This design was run with a modified .lib file in place of the original IHP SG13G2 PDK's. Gate delays, capacitances and power were changed (see the excerpt below), so these are not the results of the original IHP SG13G2. The PDK's .lef, .gds and wire RC files are unchanged.

## src/rtl/arm_id_exe_stage_reg.sv

```systemverilog
// ID/EXE pipeline register: holds on freeze, bubbles on flush or
// hazard, and counts frozen cycles with a saturating counter.
module arm_id_exe_stage_reg #(
  parameter int DATA_W = 32,
  parameter int CNT_W  = 16
) (
  input  logic              clk,
  input  logic              rst,
  input  logic              freeze,
  input  logic              flush,
  input  logic              hazard,
  input  logic              S_in,
  input  logic              B_in,
  input  logic              mem_read_in,
  input  logic              mem_write_in,
  input  logic              WB_en_in,
  input  logic              move_in,
  input  logic [3:0]        EXE_CMD_in,
  input  logic [DATA_W-1:0] PC_in,
  input  logic [DATA_W-1:0] Val_Rn_in,
  input  logic [DATA_W-1:0] Val_Rm_in,
  input  logic              imm_in,
  input  logic [11:0]       shift_operand_in,
  input  logic [23:0]       signed_imm_24_in,
  input  logic [3:0]        Dest_in,
  input  logic [3:0]        src1_in,
  input  logic [3:0]        src2_in,
  input  logic [3:0]        SR_in,
  output logic              S_out,
  output logic              B_out,
  output logic              mem_read_out,
  output logic              mem_write_out,
  output logic              WB_en_out,
  output logic              move_out,
  output logic [3:0]        EXE_CMD_out,
  output logic [DATA_W-1:0] PC_out,
  output logic [DATA_W-1:0] Val_Rn_out,
  output logic [DATA_W-1:0] Val_Rm_out,
  output logic              imm_out,
  output logic [11:0]       shift_operand_out,
  output logic [23:0]       signed_imm_24_out,
  output logic [3:0]        Dest_out,
  output logic [3:0]        src1_out,
  output logic [3:0]        src2_out,
  output logic [3:0]        SR_out,
  output logic              valid_out,
  output logic [CNT_W-1:0]  freeze_cnt
);

  typedef struct packed {
    logic       s;
    logic       b;
    logic       mem_read;
    logic       mem_write;
    logic       wb_en;
    logic       move;
    logic [3:0] exe_cmd;
  } ctrl_t;

  ctrl_t             ctrl_d;
  ctrl_t             ctrl_q;
  logic              valid_q;
  logic              bubble;
  logic [DATA_W-1:0] pc_q;
  logic [DATA_W-1:0] rn_q;
  logic [DATA_W-1:0] rm_q;
  logic              imm_q;
  logic [11:0]       sh_q;
  logic [23:0]       simm_q;
  logic [3:0]        dest_q;
  logic [3:0]        src1_q;
  logic [3:0]        src2_q;
  logic [3:0]        sr_q;
  logic [CNT_W-1:0]  cnt_q;

  assign bubble = flush | hazard;

  always_comb begin
    ctrl_d           = '0;
    ctrl_d.s         = S_in;
    ctrl_d.b         = B_in;
    ctrl_d.mem_read  = mem_read_in;
    ctrl_d.mem_write = mem_write_in;
    ctrl_d.wb_en     = WB_en_in;
    ctrl_d.move      = move_in;
    ctrl_d.exe_cmd   = EXE_CMD_in;
  end

  always_ff @(posedge clk or negedge rst) begin
    if (!rst) begin
      ctrl_q  <= '0;
      valid_q <= 1'b0;
      pc_q    <= '0;
      rn_q    <= '0;
      rm_q    <= '0;
      imm_q   <= 1'b0;
      sh_q    <= '0;
      simm_q  <= '0;
      dest_q  <= '0;
      src1_q  <= '0;
      src2_q  <= '0;
      sr_q    <= '0;
    end else if (!freeze) begin
      // data fields load even for a bubble; only control is squashed
      pc_q   <= PC_in;
      rn_q   <= Val_Rn_in;
      rm_q   <= Val_Rm_in;
      imm_q  <= imm_in;
      sh_q   <= shift_operand_in;
      simm_q <= signed_imm_24_in;
      dest_q <= Dest_in;
      src1_q <= src1_in;
      src2_q <= src2_in;
      sr_q   <= SR_in;
      if (bubble) begin
        ctrl_q  <= '0;
        valid_q <= 1'b0;
      end else begin
        ctrl_q  <= ctrl_d;
        valid_q <= 1'b1;
      end
    end
  end

  always_ff @(posedge clk or negedge rst) begin
    if (!rst) begin
      cnt_q <= '0;
    end else if (freeze && (cnt_q != '1)) begin
      cnt_q <= cnt_q + 1'b1;
    end
  end

  assign S_out             = ctrl_q.s;
  assign B_out             = ctrl_q.b;
  assign mem_read_out      = ctrl_q.mem_read;
  assign mem_write_out     = ctrl_q.mem_write;
  assign WB_en_out         = ctrl_q.wb_en;
  assign move_out          = ctrl_q.move;
  assign EXE_CMD_out       = ctrl_q.exe_cmd;
  assign PC_out            = pc_q;
  assign Val_Rn_out        = rn_q;
  assign Val_Rm_out        = rm_q;
  assign imm_out           = imm_q;
  assign shift_operand_out = sh_q;
  assign signed_imm_24_out = simm_q;
  assign Dest_out          = dest_q;
  assign src1_out          = src1_q;
  assign src2_out          = src2_q;
  assign SR_out            = sr_q;
  assign valid_out         = valid_q;
  assign freeze_cnt        = cnt_q;

endmodule

```

## config.mk

```make
export PLATFORM = ihp-sg13g2
export DESIGN_NAME = arm_id_exe_stage_reg
export DESIGN_NICKNAME = d
export VERILOG_FILES = /design/src/rtl/arm_id_exe_stage_reg.sv
export SDC_FILE = /design/constraint.sdc
export NUM_CORES = 1
export LEC_CHECK = 0
export ABC_AREA = 1
export BUFFER_PORTS_ARGS = -buffer_cell sg13g2_buf_2
export CAP_MARGIN = 0
export CORE_AREA = 18 18 228 231
export DETAILED_ROUTE_END_ITERATION = 7
export DIE_AREA = 0 0 246 249
export LIB_FILES = /design/modified/sg13g2_stdcell_typ_1p20V_25C.lib
export PLACE_DENSITY = 0.57
export SKIP_CTS_REPAIR_TIMING = 1
export SKIP_LAST_GASP = 1
export SLEW_MARGIN = 30
export SYNTH_ARGS = -nofsm -noshare
export SYNTH_HDL_FRONTEND = slang
export SYNTH_SLANG_ARGS = --single-unit
```

## constraint.sdc

```tcl
create_clock -name clk -period 3.9 [get_ports clk]
set_input_delay 0.78 -clock clk [delete_from_list [all_inputs] [get_ports clk]]
set_output_delay 0.78 -clock clk [all_outputs]
set_load 0.005 [all_outputs]
```

## ihp-sg13g2_excerpts/config.mk

```make
# From ihp-sg13g2/config.mk (excerpt)
# A value set with ?= is a default, which the design's own settings replace.
export DONT_USE_CELLS += \
sg13g2_lgcp_1 \
sg13g2_sighold \
sg13g2_slgcp_1 \
sg13g2_dfrbp_2
export MIN_ROUTING_LAYER    ?= Metal2
export MAX_ROUTING_LAYER    ?= Metal5
```

## ihp-sg13g2_excerpts/tech.lef

```lef
# From ihp-sg13g2/lef/sg13g2_tech.lef (excerpt)
LAYER Metal2
  TYPE ROUTING ;
  DIRECTION VERTICAL ;
  PITCH 0.48 ;
  WIDTH 0.20 ;
END Metal2
LAYER Metal3
  TYPE ROUTING ;
  DIRECTION HORIZONTAL ;
  PITCH 0.42 ;
  WIDTH 0.20 ;
END Metal3
LAYER Metal4
  TYPE ROUTING ;
  DIRECTION VERTICAL ;
  PITCH 0.48 ;
  WIDTH 0.20 ;
END Metal4
LAYER Metal5
  TYPE ROUTING ;
  DIRECTION HORIZONTAL ;
  PITCH 0.42 ;
  WIDTH 0.20 ;
END Metal5
# From ihp-sg13g2/lef/sg13g2_stdcell.lef (excerpt)
SITE CoreSite
  CLASS CORE ;
  SIZE 0.48 BY 3.78 ;
END CoreSite
```

## ihp-sg13g2_excerpts/setRC.tcl

```tcl
# From ihp-sg13g2/setRC.tcl (excerpt)
# Resistance in kohm and capacitance in pF, per um of wire. Final timing uses extracted values instead.
set_layer_rc -layer Metal2 -resistance 2.53519E-03 -capacitance 1.69121E-04
set_layer_rc -layer Metal3 -resistance 1.54329E-03 -capacitance 1.82832E-04
set_layer_rc -layer Metal4 -resistance 6.31424E-04 -capacitance 1.66454E-04
set_layer_rc -layer Metal5 -resistance 6.84051E-04 -capacitance 8.57431E-05
set_wire_rc -signal -resistance 2.07259E-03 -capacitance 1.73072E-04
set_wire_rc -clock -resistance 2.48603E-03 -capacitance 1.44812E-04
```

## ihp-sg13g2_excerpts/modified/cells.lib

```liberty
/* modified .lib: these are not the original PDK's values */
/* An excerpt, not the whole library; the values are the modified ones that the flow read. Cells:
   for some kinds of gate, the type with the most instances after synthesis (run 1). Some cells of
   the worst setup path after synthesis (run 1) are included. Some of that path's arcs have their
   delay table, with only the index points near the path's slews and loads. Where several tables fit
   an arc's edges, the slowest sets its delay; tables that set no delay on this path are left out.
   Further tables are examples, with their first few index points only. Everything else is left out.
   */
/* /design/modified/sg13g2_stdcell_typ_1p20V_25C.lib (modified) */
library (sg13g2_stdcell_typ_1p20V_25C) {
  delay_model : table_lookup;
  capacitive_load_unit (1,pf);
  leakage_power_unit : "1pW";
  time_unit : "1ns";
  voltage_unit : "1V";
  nom_voltage : 1.2;
  power_lut_template (POWER_7x7ds1) {
    variable_1 : input_transition_time;
    variable_2 : total_output_net_capacitance;
  }
  lu_table_template (TIMING_DELAY_7x7ds1) {
    variable_1 : input_net_transition;
    variable_2 : total_output_net_capacitance;
  }
  power_lut_template (passive_POWER_7x1ds1) {
    variable_1 : input_transition_time;
  }
  cell (sg13g2_a21oi_1) {
    area : 9.072;
    cell_leakage_power : 67.5414;
    pin (Y) {
      direction : "output";
      function : "!((A1*A2)+B1)";
      timing () {
        related_pin : "A1";
        timing_sense : negative_unate;
        timing_type : combinational;
        cell_rise (TIMING_DELAY_7x7ds1) {
          index_1 ("0.0186, 0.0966, 0.174");
          index_2 ("0.001, 0.0234");
          values ( \
            "0.050663, 0.192999", \
            "0.0784596, 0.228055", \
            "0.0936755, 0.257528" \
          );
        }
      }
    }
    pin (A1) {
      direction : "input";
      capacitance : 0.00271253;
      rise_capacitance : 0.00268733;
      fall_capacitance : 0.00273773;
    }
    pin (A2) {
      direction : "input";
      capacitance : 0.00274454;
      rise_capacitance : 0.00278624;
      fall_capacitance : 0.00270284;
    }
    pin (B1) {
      direction : "input";
      capacitance : 0.00259046;
      rise_capacitance : 0.00265392;
      fall_capacitance : 0.00252701;
    }
  }
  cell (sg13g2_and2_1) {
    area : 9.072;
    cell_leakage_power : 75.6855;
    pin (X) {
      direction : "output";
      function : "(A*B)";
      timing () {
        related_pin : "A";
        timing_sense : positive_unate;
        timing_type : combinational;
        cell_rise (TIMING_DELAY_7x7ds1) {
          index_1 ("0.0186, 0.0966");
          index_2 ("0.001, 0.0234");
          values ( \
            "0.0563529, 0.11482", \
            "0.0837141, 0.143008" \
          );
        }
      }
    }
    pin (A) {
      direction : "input";
      capacitance : 0.00223745;
      rise_capacitance : 0.00223905;
      fall_capacitance : 0.00223585;
    }
    pin (B) {
      direction : "input";
      capacitance : 0.00223179;
      rise_capacitance : 0.00227876;
      fall_capacitance : 0.00218481;
    }
  }
  cell (sg13g2_buf_1) {
    area : 7.2576;
    cell_leakage_power : 76.1187;
    pin (X) {
      direction : "output";
      function : "A";
      timing () {
        related_pin : "A";
        timing_sense : positive_unate;
        timing_type : combinational;
        cell_rise (TIMING_DELAY_7x7ds1) {
          index_1 ("0.0186, 0.0966");
          index_2 ("0.001, 0.0234, 0.039, 0.0648");
          values ( \
            "0.0482099, 0.111856, 0.154124, 0.223894", \
            "0.0804851, 0.144751, 0.187089, 0.256749" \
          );
        }
      }
    }
    pin (A) {
      direction : "input";
      capacitance : 0.00217285;
      rise_capacitance : 0.00220102;
      fall_capacitance : 0.00214469;
    }
  }
  cell (sg13g2_dfrbpq_1) {
    area : 48.9888;
    cell_leakage_power : 520.726;
    pin (Q) {
      direction : "output";
      function : "IQ";
      timing () {
        related_pin : "CLK";
        timing_sense : non_unate;
        timing_type : rising_edge;
        cell_rise (TIMING_DELAY_7x7ds1) {
          index_1 ("0.0186, 0.0966");
          index_2 ("0.001, 0.0234");
          values ( \
            "0.143807, 0.203832", \
            "0.178372, 0.238926" \
          );
        }
      }
    }
    pin (CLK) {
      direction : "input";
      capacitance : 0.0026035;
      rise_capacitance : 0.00279119;
      fall_capacitance : 0.00238453;
      internal_power () {
        rise_power (passive_POWER_7x1ds1) {
          index_1 ("0.0186, 0.0966, 0.174");
          values ( \
            "0.0164597, 0.0158841, 0.0159235" \
          );
        }
      }
    }
    pin (D) {
      direction : "input";
      capacitance : 0.00133444;
      rise_capacitance : 0.00132496;
      fall_capacitance : 0.00134394;
    }
    pin (RESET_B) {
      direction : "input";
      capacitance : 0.00478146;
      rise_capacitance : 0.00479079;
      fall_capacitance : 0.00477368;
    }
    ff (IQ,IQN) {
      clear : "RESET_B'";
      clocked_on : "CLK";
      next_state : "D";
    }
  }
  cell (sg13g2_inv_1) {
    area : 5.4432;
    cell_leakage_power : 66.7834;
    pin (Y) {
      direction : "output";
      function : "!(A)";
      timing () {
        related_pin : "A";
        timing_sense : negative_unate;
        timing_type : combinational;
        cell_rise (TIMING_DELAY_7x7ds1) {
          index_1 ("0.0186, 0.0966");
          index_2 ("0.001, 0.0234, 0.039");
          values ( \
            "0.0180969, 0.0747093, 0.112761", \
            "0.0350534, 0.112094, 0.151661" \
          );
        }
      }
    }
    pin (A) {
      direction : "input";
      capacitance : 0.00309685;
      rise_capacitance : 0.00315274;
      fall_capacitance : 0.00304097;
    }
  }
  cell (sg13g2_mux2_1) {
    area : 18.144;
    cell_leakage_power : 172.437;
    pin (X) {
      direction : "output";
      function : "(!S*A0)+(S*A1)";
      timing () {
        related_pin : "S";
        timing_sense : negative_unate;
        timing_type : combinational;
        when : "(A0 * !A1)";
        cell_fall (TIMING_DELAY_7x7ds1) {
          index_1 ("0.0966, 0.174, 0.3294");
          index_2 ("0.001, 0.0234");
          values ( \
            "0.22531, 0.311776", \
            "0.253178, 0.33949", \
            "0.293154, 0.37959" \
          );
        }
      }
      internal_power () {
        related_pin : "S";
        rise_power (POWER_7x7ds1) {
          index_1 ("0.0186, 0.0966");
          index_2 ("0.001, 0.0234");
          values ( \
            "0.0111644, 0.0116326", \
            "0.0110521, 0.0114965" \
          );
        }
      }
    }
    pin (A0) {
      direction : "input";
      capacitance : 0.00222444;
      rise_capacitance : 0.00225841;
      fall_capacitance : 0.00219046;
    }
    pin (A1) {
      direction : "input";
      capacitance : 0.00230769;
      rise_capacitance : 0.00234152;
      fall_capacitance : 0.00227386;
    }
    pin (S) {
      direction : "input";
      capacitance : 0.00404025;
      rise_capacitance : 0.00407727;
      fall_capacitance : 0.00400322;
    }
  }
  cell (sg13g2_nand2_1) {
    area : 7.2576;
    cell_leakage_power : 44.6851;
    pin (Y) {
      direction : "output";
      function : "!(A*B)";
      timing () {
        related_pin : "A";
        timing_sense : negative_unate;
        timing_type : combinational;
        cell_rise (TIMING_DELAY_7x7ds1) {
          index_1 ("0.0186, 0.0966, 0.174");
          index_2 ("0.001, 0.0234, 0.039");
          values ( \
            "0.0247626, 0.0946777, 0.141805", \
            "0.0476391, 0.141169, 0.189977", \
            "0.0590554, 0.178006, 0.232643" \
          );
        }
      }
    }
    pin (A) {
      direction : "input";
      capacitance : 0.00320338;
      rise_capacitance : 0.00324968;
      fall_capacitance : 0.00315708;
    }
    pin (B) {
      direction : "input";
      capacitance : 0.00330571;
      rise_capacitance : 0.00343659;
      fall_capacitance : 0.00317482;
    }
  }
  cell (sg13g2_nor3_1) {
    area : 9.072;
    cell_leakage_power : 92.2316;
    pin (Y) {
      direction : "output";
      function : "!(A+B+C)";
      timing () {
        related_pin : "A";
        timing_sense : negative_unate;
        timing_type : combinational;
        cell_rise (TIMING_DELAY_7x7ds1) {
          index_1 ("0.0186, 0.0966, 0.174");
          index_2 ("0.001, 0.0234");
          values ( \
            "0.0729283, 0.261822", \
            "0.097223, 0.287835", \
            "0.111977, 0.308449" \
          );
        }
      }
      internal_power () {
        related_pin : "C";
        rise_power (POWER_7x7ds1) {
          index_1 ("0.0186, 0.0966");
          index_2 ("0.001, 0.0234, 0.039");
          values ( \
            "0.0043065, 0.00478021, 0.00477088", \
            "0.00411079, 0.00446919, 0.00449106" \
          );
        }
      }
    }
    pin (A) {
      direction : "input";
      capacitance : 0.00261955;
      rise_capacitance : 0.00258401;
      fall_capacitance : 0.00265508;
    }
    pin (B) {
      direction : "input";
      capacitance : 0.00262937;
      rise_capacitance : 0.00262101;
      fall_capacitance : 0.00263774;
    }
    pin (C) {
      direction : "input";
      capacitance : 0.00252192;
      rise_capacitance : 0.00258928;
      fall_capacitance : 0.00245457;
    }
  }
  cell (sg13g2_o21ai_1) {
    area : 9.072;
    cell_leakage_power : 74.7176;
    pin (Y) {
      direction : "output";
      function : "!((A1+A2)*B1)";
      timing () {
        related_pin : "A1";
        timing_sense : negative_unate;
        timing_type : combinational;
        cell_rise (TIMING_DELAY_7x7ds1) {
          index_1 ("0.0186, 0.0966, 0.174");
          index_2 ("0.001, 0.0234");
          values ( \
            "0.0795414, 0.266116", \
            "0.113464, 0.304678", \
            "0.135522, 0.33768" \
          );
        }
      }
    }
    pin (A1) {
      direction : "input";
      capacitance : 0.00364127;
      rise_capacitance : 0.00374131;
      fall_capacitance : 0.00354123;
    }
    pin (A2) {
      direction : "input";
      capacitance : 0.00360785;
      rise_capacitance : 0.00380974;
      fall_capacitance : 0.00340595;
    }
    pin (B1) {
      direction : "input";
      capacitance : 0.0034664;
      rise_capacitance : 0.00356359;
      fall_capacitance : 0.00336921;
    }
  }
  cell (sg13g2_xnor2_1) {
    area : 14.5152;
    cell_leakage_power : 144.128;
    pin (Y) {
      direction : "output";
      function : "!(A^B)";
      timing () {
        related_pin : "A";
        timing_sense : non_unate;
        timing_type : combinational;
        cell_rise (TIMING_DELAY_7x7ds1) {
          index_1 ("0.0186, 0.0966, 0.174");
          index_2 ("0.001, 0.0234");
          values ( \
            "0.0446048, 0.15286", \
            "0.067189, 0.179238", \
            "0.0812187, 0.202021" \
          );
        }
      }
    }
    pin (A) {
      direction : "input";
      capacitance : 0.00550935;
      rise_capacitance : 0.00554188;
      fall_capacitance : 0.00547683;
    }
    pin (B) {
      direction : "input";
      capacitance : 0.00498654;
      rise_capacitance : 0.00500742;
      fall_capacitance : 0.00496567;
    }
  }
}
```

Results with the modified .lib:
# The excerpt's cells in the synthesized netlist (run 1)
# synth_cell_usage
cell	count	total_area_um2
dfrbpq_1	176	8622.0
mux2_1	149	2703.5
nor3_1	25	226.8
inv_1	21	114.3
buf_1	19	137.9
nand2_1	13	94.3
o21ai_1	11	99.8
xnor2_1	8	116.1
a21oi_1	2	18.1
and2_1	1	9.1
other types (11)	43	473.6
total	468	12615.5

# Worst setup path after synthesis (run 1), arc by arc
# OpenSTA, ideal clock, no wires.
# synth_path_start
path_kind	input-to-reg
input_arrival_ns	0.7800
# synth_path_arcs
cell	arc	edge_in_out	input_transition_ns	fanout	load_cap_pF	cell_delay_ns
buf_1	A->X	rise->rise	0.0000	8	0.0216	0.0990
buf_1	A->X	rise->rise	0.0936	10	0.0220	0.1395
buf_1	A->X	rise->rise	0.0957	10	0.0408	0.1915
mux2_1	S->X	rise->fall	0.1687	1	0.0013	0.2526
# synth_capture
t_arrival_ns	1.4626
required_time_ns	3.7849
setup_slack_ns	2.3223

Results with the modified .lib:
==> results of run 1 <==
==> cell usage after synthesis (all sizes together) <==
master,count
dfrbpq,176
mux2,149
nor3,31
buf,23
inv,22
nor2,19
nand2,14
o21ai,11
xnor2,8
xor2,5
nand3,4
a21oi,2
nor2b,2
a21o,1
and2,1
==> placed cells by master, fill, tap and decap left out, drive strengths merged <==
cell and instances:
and2 1, nor2 19, dfrbpq 176, o21ai 11, mux2 149, buf 468, inv 22, xor2 5
xnor2 8, nor2b 2, nor3 31, nand2 14, nand3 4, a21oi 2, a21o 1
==> registers in the layout, summed over array words and instances (netlist names) <==
signal / cells
WB_en_out: 1
mem_write_out: 1
EXE_CMD_out: 4
src1_out: 4
Dest_out: 4
SR_out: 4
S_out: 1
PC_out: 32
valid_out: 1
B_out: 1
Val_Rn_out: 32
imm_out: 1
freeze_cnt: 16
shift_operand_out: 12
signed_imm_24_out: 24
move_out: 1
mem_read_out: 1
Val_Rm_out: 32
src2_out: 4
==> per-layer routing <==
metal	track usage (%)	vias to the layer above
Metal5	0	-
Metal3	11.3	14
Metal4	0	0
Metal2	14.9	2325
Metal1	-	2628
==> power by group <==
group	switching [W]	total, W	internal, W
Sequential	0.0000893	0.00403	0.00394
Clock	0.000572	0.00251	0.00194
Combinational	0.000219	0.000646	0.000427
Total	0.000880	0.00719	0.00631
==> through the flow <==
step / util, % / hold WS [ns] / area (um2) / total power [W] / instances
finish: 39.6 / 0.284 / 17600 / 0.00719 / 913
global route: 39.6 / 0.304 / 17600 / 0.00739 / 913
CTS: 39.6 / 0.285 / 17600 / 0.00724 / 913
detailed placement: 35.9 / 0.276 / 15900 / 0.00471 / 848
global placement: 35.9 / 0.273 / 15900 / 0.00471 / 848
floorplan: - / 0.265 / 12600 / 0.00433 / 468
==> cells by family after synthesis <==
| kind of cell | after synthesis |
|---|---|
| AND/OR/NAND/NOR | 71 |
| multiplexers | 149 |
| flip-flops | 176 |
| XOR/XNOR | 13 |
| buffers and inverters | 45 |
| AO/OA/AOI/OAI | 14 |
==> worst max-delay path: cells and delay by family, from the launching register on <==
family        cells  cell delay, ns
simple gates     10            1.38
flops             1            0.22
buf+inv           1            0.15
xor+xnor          1            0.08
==> layout make-up <==
cell class / instances / area, um2
fill: 2696 / 26800
sequential: 176 / 8620
multi-input combinational: 247 / 3660
timing repair buffer: 403 / 3540
clock buffer: 65 / 1650
inverter: 22 / 122
==> worst max path at each step <==
stage / start / endpoint / slack, ns / cells after the start
after floorplan: freeze / PC_out[0]$_DFFE_PN0N_ / 2.32 / 4
after CTS: freeze_cnt[1]$_DFFE_PN0P_ / freeze_cnt[0]$_DFFE_PN0P_ / 1.97 / 12
after global placement: freeze / PC_out[29]$_DFFE_PN0N_ / 1.81 / 6
final: freeze_cnt[1]$_DFFE_PN0P_ / freeze_cnt[0]$_DFFE_PN0P_ / 1.96 / 12
after global routing: freeze_cnt[1]$_DFFE_PN0P_ / freeze_cnt[5]$_DFFE_PN0P_ / 1.74 / 11
after detailed placement: freeze / PC_out[24]$_DFFE_PN0N_ / 1.79 / 6
==> impl_metrics.py, run 1 <==
metrics = {
    "routing": {
        "wl_per_cell_um": 33.3,
        "wl_metal4_um": 38,
        "top_layer": "Metal4",
        "route.detailed.drc": 0,
        "drtPass1Iterations": 4,
        "via_per_inst": 5.44,
        "vias": 4967,
        "drt-metal2-wl_um": 15700,
        "drt-total-wl_um": 30400,
        "final_antenna_net_count": 0,
        "route.metal3.wl_um": 14700,
        "drt_iter0_markers": 208,
    },
    "min_path": {
        "hold-path-cell-count": 2,
        "hold_path.class": "flip-flop to flip-flop",
        "worstHoldStart": "EXE_CMD_out[0]$_DFFE_PN0N_",
        "min_to": "EXE_CMD_out[0]$_DFFE_PN0N_",
    },
    "timing": {
        "clock_skew_ns": 0.00152,
        "fmax_ghz": 0.515,
        "finalHoldViolCount": 0,
        "setup_ws_ns": 1.96,
        "worstMarginPinSlew_ns": 0.218,
        "maxSlewHeadroom_pct": 91.3,
        "grt_setup_unrepaired": "false",
        "drv_fanout": 1,
        "fin_crit_sh_pct": 49.8,
        "setup-tns-final_ns": 0,
        "slew_violations": 0,
        "setup_viol": 0,
        "min_period_ns": 1.94,
    },
    "yosys": {
        "synth_seq_cells": 176,
        "syn-cell-area_um2": 12600,
        "yosys.area_share.simple_pct": 5.03,
        "synth_comb_area_leader": "multiplexers",
        "yosysTopAreaCell": "dfrbpq_1",
        "synth-compound-area-share_pct": 1.04,
        "synthXorXnorAreaFrac_pct": 1.50,
        "synth.avg_cell_area_um2": 27.0,
        "synth-seq-area-share_pct": 68.3,
        "synthesis.nets": 632,
        "ys_types": 21,
        "synth_top_cell_area_share_pct": 68.3,
        "synth_area_leaders": "dfrbpq_1 68%, mux2_1 21%, nor3_1 1.8%, buf_1 1.1%, nor2_1 1.0%",
        "syn_inst": 468,
        "yosysWarnings": 1,
        "muxShareOfSynthArea_pct": 21.4,
    },
    "floorplan": {
        "die_w_um": 246,
        "die_h_um": 249,
        "core_um2": 44400,
        "rows": 56,
        "taps": 0,
        "num_io_pins": 340,
        "start_util_pct": 28.4,
        "die_area_um2": 61300,
    },
    "clock_network": {
        "numCtsBuffers": 49,
        "h-tree-depth": 5,
        "clk_path_buf_depth": 3,
        "cts_tree": "built",
        "clockRootBuffer": "buf_8",
        "clock_latency_ns": 0.34,
        "clk_pin_slew_ns": 0.03,
        "cts.sinks": 176,
    },
    "global_route": {
        "grt_max_degree": 17,
        "grt_pass1_wl_um": 44500,
        "first_global_vias": 5746,
        "overflow": 0,
        "grt.total_usage_pct": 6.47,
        "antenna_found_initial": 0,
    },
    "run": {
        "cap_viol_max_count": 0,
    },
    "status": {
        "violations": "max-fanout violations",
        "status": "complete, but fails checks",
    },
    "setup_path": {
        "cp_max_fo": 8,
        "cp_cell_sequence": "nand2_2, nor3_2, nand3_1, nor3_2, nand3_1, nor3_2, nand2_1, nor3_2, nor2_2, buf_1, nor2_1, xnor2_1",
        "rr_startpoint": "freeze_cnt[1]$_DFFE_PN0P_",
        "critPathMaxStageDelay_ns": 0.22,
        "critical_path_class": "flip-flop to flip-flop",
        "r2r_setup_slack_ns": 1.96,
        "crit_path_start_kind": "flip-flop",
        "required_ns": 4.13,
        "crit_path_end_kind": "flip-flop",
        "arrival_ns": 2.17,
        "crit_slowest_cell": "dfrbpq_1",
        "timing.rr.end": "freeze_cnt[0]$_DFFE_PN0P_",
        "reg2reg_depth": 12,
        "critPathMostFrequentCell": "nor3_2",
    },
    "power_and_ir_drop": {
        "cellPowerDensity_nw_per_um2": 409,
        "ir_drop_mv": 8.23,
        "p_leak_nw": 1140,
    },
    "placement": {
        "pre_cts_ws_ns": 1.79,
        "place.port_buffers": 339,
        "dp_hpwl_um": 24600,
        "gp_congestion": 0.578,
    },
    "cells_and_area": {
        "final_nets": 1063,
        "drive_gt1_share_pct": 45.2,
        "syn_to_final_growth_pct": 39.4,
        "diodes": 0,
    },
}
Note: power is estimated with default switching activity, not from simulation.
==> run 2: changes to the inputs <==
Settings changed: PLACE_DENSITY 0.57 to 0.59.
Clock period 3.9 ns to 1.6 ns, I/O delays scaled along.
Results with the modified .lib:
==> run 2 against run 1 <==
Effect of this change: the flow finishes with violations (max-fanout violations, negative setup slack); sequential power grew 140%; clock power grew 150%; routed wire length grew 3.4%; critical path type unchanged; critical endpoint is now freeze_cnt[4]$_DFFE_PN0P_.
==> impl_metrics.py, run 2 (synthesized netlist as in run 1, its figures left out) <==
metrics = {
    "clock_network": {
        "clk_pin_slew_ns": 0.03,
        "clockRootBuffer": "buf_8",
        "cts_tree": "built",
        "clock_latency_ns": 0.35,
        "clk_path_buf_depth": 3,
        "numCtsBuffers": 49,
        "cts.sinks": 176,
        "h-tree-depth": 5,
    },
    "cells_and_area": {
        "fillers": 2659,
        "regArea_um2": 8630,
        "mostFrequentLayoutCells": "366 x buf_2, 173 x dfrbpq_1, 149 x mux2_1",
        "drive_gt1_share_pct": 46.9,
        "final_common_cell": "buf_2",
        "syn_to_final_growth_pct": 41.9,
        "multi_input_area_um2": 3700,
        "diodes": 0,
        "final_nets": 1086,
    },
    "power_and_ir_drop": {
        "p_leak_nw": 1130,
        "clockPowerShare_pct": 34.8,
        "cellPowerDensity_nw_per_um2": 987,
        "switching_power_w": 0.00221,
        "ir_drop_mv": 9.99,
        "intPower_w": 0.0155,
        "power_frac_comb_pct": 9.6,
        "p_seq_share_pct": 55.6,
        "power_w": 0.0177,
        "swShare_pct": 12.5,
    },
    "timing": {
        "setup_ws_ns": -0.0162,
        "maxSlewHeadroom_pct": 87.4,
        "fmax_ghz": 0.619,
        "grt_setup_unrepaired": "true",
        "clock_skew_ns": 0.00359,
        "worstMarginPinSlew_ns": 0.315,
        "setup_viol": 2,
        "min_period_ns": 1.62,
        "finalHoldViolCount": 0,
        "fin_crit_sh_pct": 101,
        "slew_violations": 0,
        "drv_fanout": 1,
    },
    "setup_path": {
        "cp_max_fo": 6,
        "crit_path_end_kind": "flip-flop",
        "crit_path_start_kind": "flip-flop",
        "critPathMaxStageDelay_ns": 0.19,
        "critPathMostFrequentCell": "nor3_2",
        "critical_path_class": "flip-flop to flip-flop",
        "required_ns": 1.84,
        "timing.rr.end": "freeze_cnt[4]$_DFFE_PN0P_",
        "crit_slowest_cell": "nand3_1",
        "rr_startpoint": "freeze_cnt[1]$_DFFE_PN0P_",
        "reg2reg_depth": 13,
        "critPathCapture": "freeze_cnt[4]$_DFFE_PN0P_",
        "r2r_setup_slack_ns": -0.02,
        "cp-startpoint": "freeze_cnt[1]$_DFFE_PN0P_",
        "cp_cell_sequence": "nand2_2, nor3_2, nand3_1, nor3_2, nand3_1, nor3_2, nand2_2, nor3_2, nor2_2, buf_1, buf_1, nor3_2, nor2_1",
        "arrival_ns": 1.86,
    },
    "floorplan": {
        "die_w_um": 246,
        "core_um2": 44400,
        "num_io_pins": 340,
        "die_area_um2": 61300,
        "taps": 0,
        "rows": 56,
        "start_util_pct": 28.4,
        "die_h_um": 249,
    },
    "placement": {
        "dp_hpwl_um": 25200,
        "pre_cts_ws_ns": -0.0497,
        "gp_congestion": 0.596,
        "place.port_buffers": 339,
    },
    "routing": {
        "drtPass1Iterations": 4,
        "drt-total-wl_um": 31500,
        "final_antenna_net_count": 0,
        "vias": 5045,
        "wl_per_cell_um": 33.6,
        "via_per_inst": 5.39,
        "route.detailed.drc": 0,
        "drt_iter0_markers": 169,
    },
    "min_path": {
        "hold_path.class": "primary input to flip-flop",
    },
    "run": {
        "cap_viol_max_count": 0,
    },
    "global_route": {
        "first_global_vias": 5777,
        "antenna_found_initial": 0,
        "grt.total_usage_pct": 6.69,
        "grt_max_degree": 17,
        "grt_pass1_wl_um": 45700,
        "overflow": 0,
    },
    "status": {
        "status": "complete, but fails checks",
        "violations": "max-fanout violations, negative setup slack",
    },
}
==> run 2: cell types whose count changed in the layout (fill, tap and decap cells not counted), sizes merged <==
cell  delta
buf     +23
==> run 2: critical path, delay by kind of cell, from the launching register on <==
family / cells / cell delay [ns]
buf+inv: 2 / 0.16
simple gates: 11 / 1.18
flops: 1 / 0.17
==> run 2: how the worst min path moves through the flow <==
stage	start	end	slack, ns	cells after the start
3_5_place_dp	EXE_CMD_out[3]$_DFFE_PN0N_	EXE_CMD_out[3]$_DFFE_PN0N_	0.28	2
3_3_place_gp	mem_read_out$_DFFE_PN0N_	mem_read_out$_DFFE_PN0N_	0.27	2
2_1_floorplan	valid_out$_DFFE_PN0N_	valid_out$_DFFE_PN0N_	0.27	2
6_report	EXE_CMD_in[2]	EXE_CMD_out[2]$_DFFE_PN0N_	0.14	3
4_1_cts	EXE_CMD_in[2]	EXE_CMD_out[2]$_DFFE_PN0N_	0.12	3
5_1_grt	EXE_CMD_in[2]	EXE_CMD_out[2]$_DFFE_PN0N_	0.10	3
==> run 2: final cells by class <==
cell class	instances	area share, %
clock buffer	65	9.21
inverter	22	0.689
multi-input combinational	247	20.6
timing repair buffer	426	21.3
sequential	176	48.2
==> run 2: metal layers <==
metal	GRT usage, %	routed length, um	vias up
Metal3	11.7	15300	12
Metal2	15.5	16200	2348
Metal5	0	0	-
Metal4	0	43	0
Metal1	-	-	2685
==> run 2: metrics by stage <==
step	utilization, %	cells	setup TNS, ns	hold WS, ns	area [um2]
finish	40.3	936	-0.0294	0.144	17900
floorplan	-	468	0	0.265	12600
CTS	40.0	926	-0.551	0.117	17800
detailed placement	36.3	861	-0.340	0.278	16100
global route	40.3	936	-2.17	0.102	17900
global placement	36.3	861	0	0.275	16100
==> run 2: power by group through the flow <==
stage	registers, W	logic (W)	clock network, W
after floorplan	0.00986	0.000683	0
after global placement	0.00987	0.00168	0
after detailed placement	0.00987	0.00167	0
after CTS	0.00981	0.00168	0.00624
after global routing	0.00987	0.00183	0.00644
final	0.00982	0.00170	0.00616
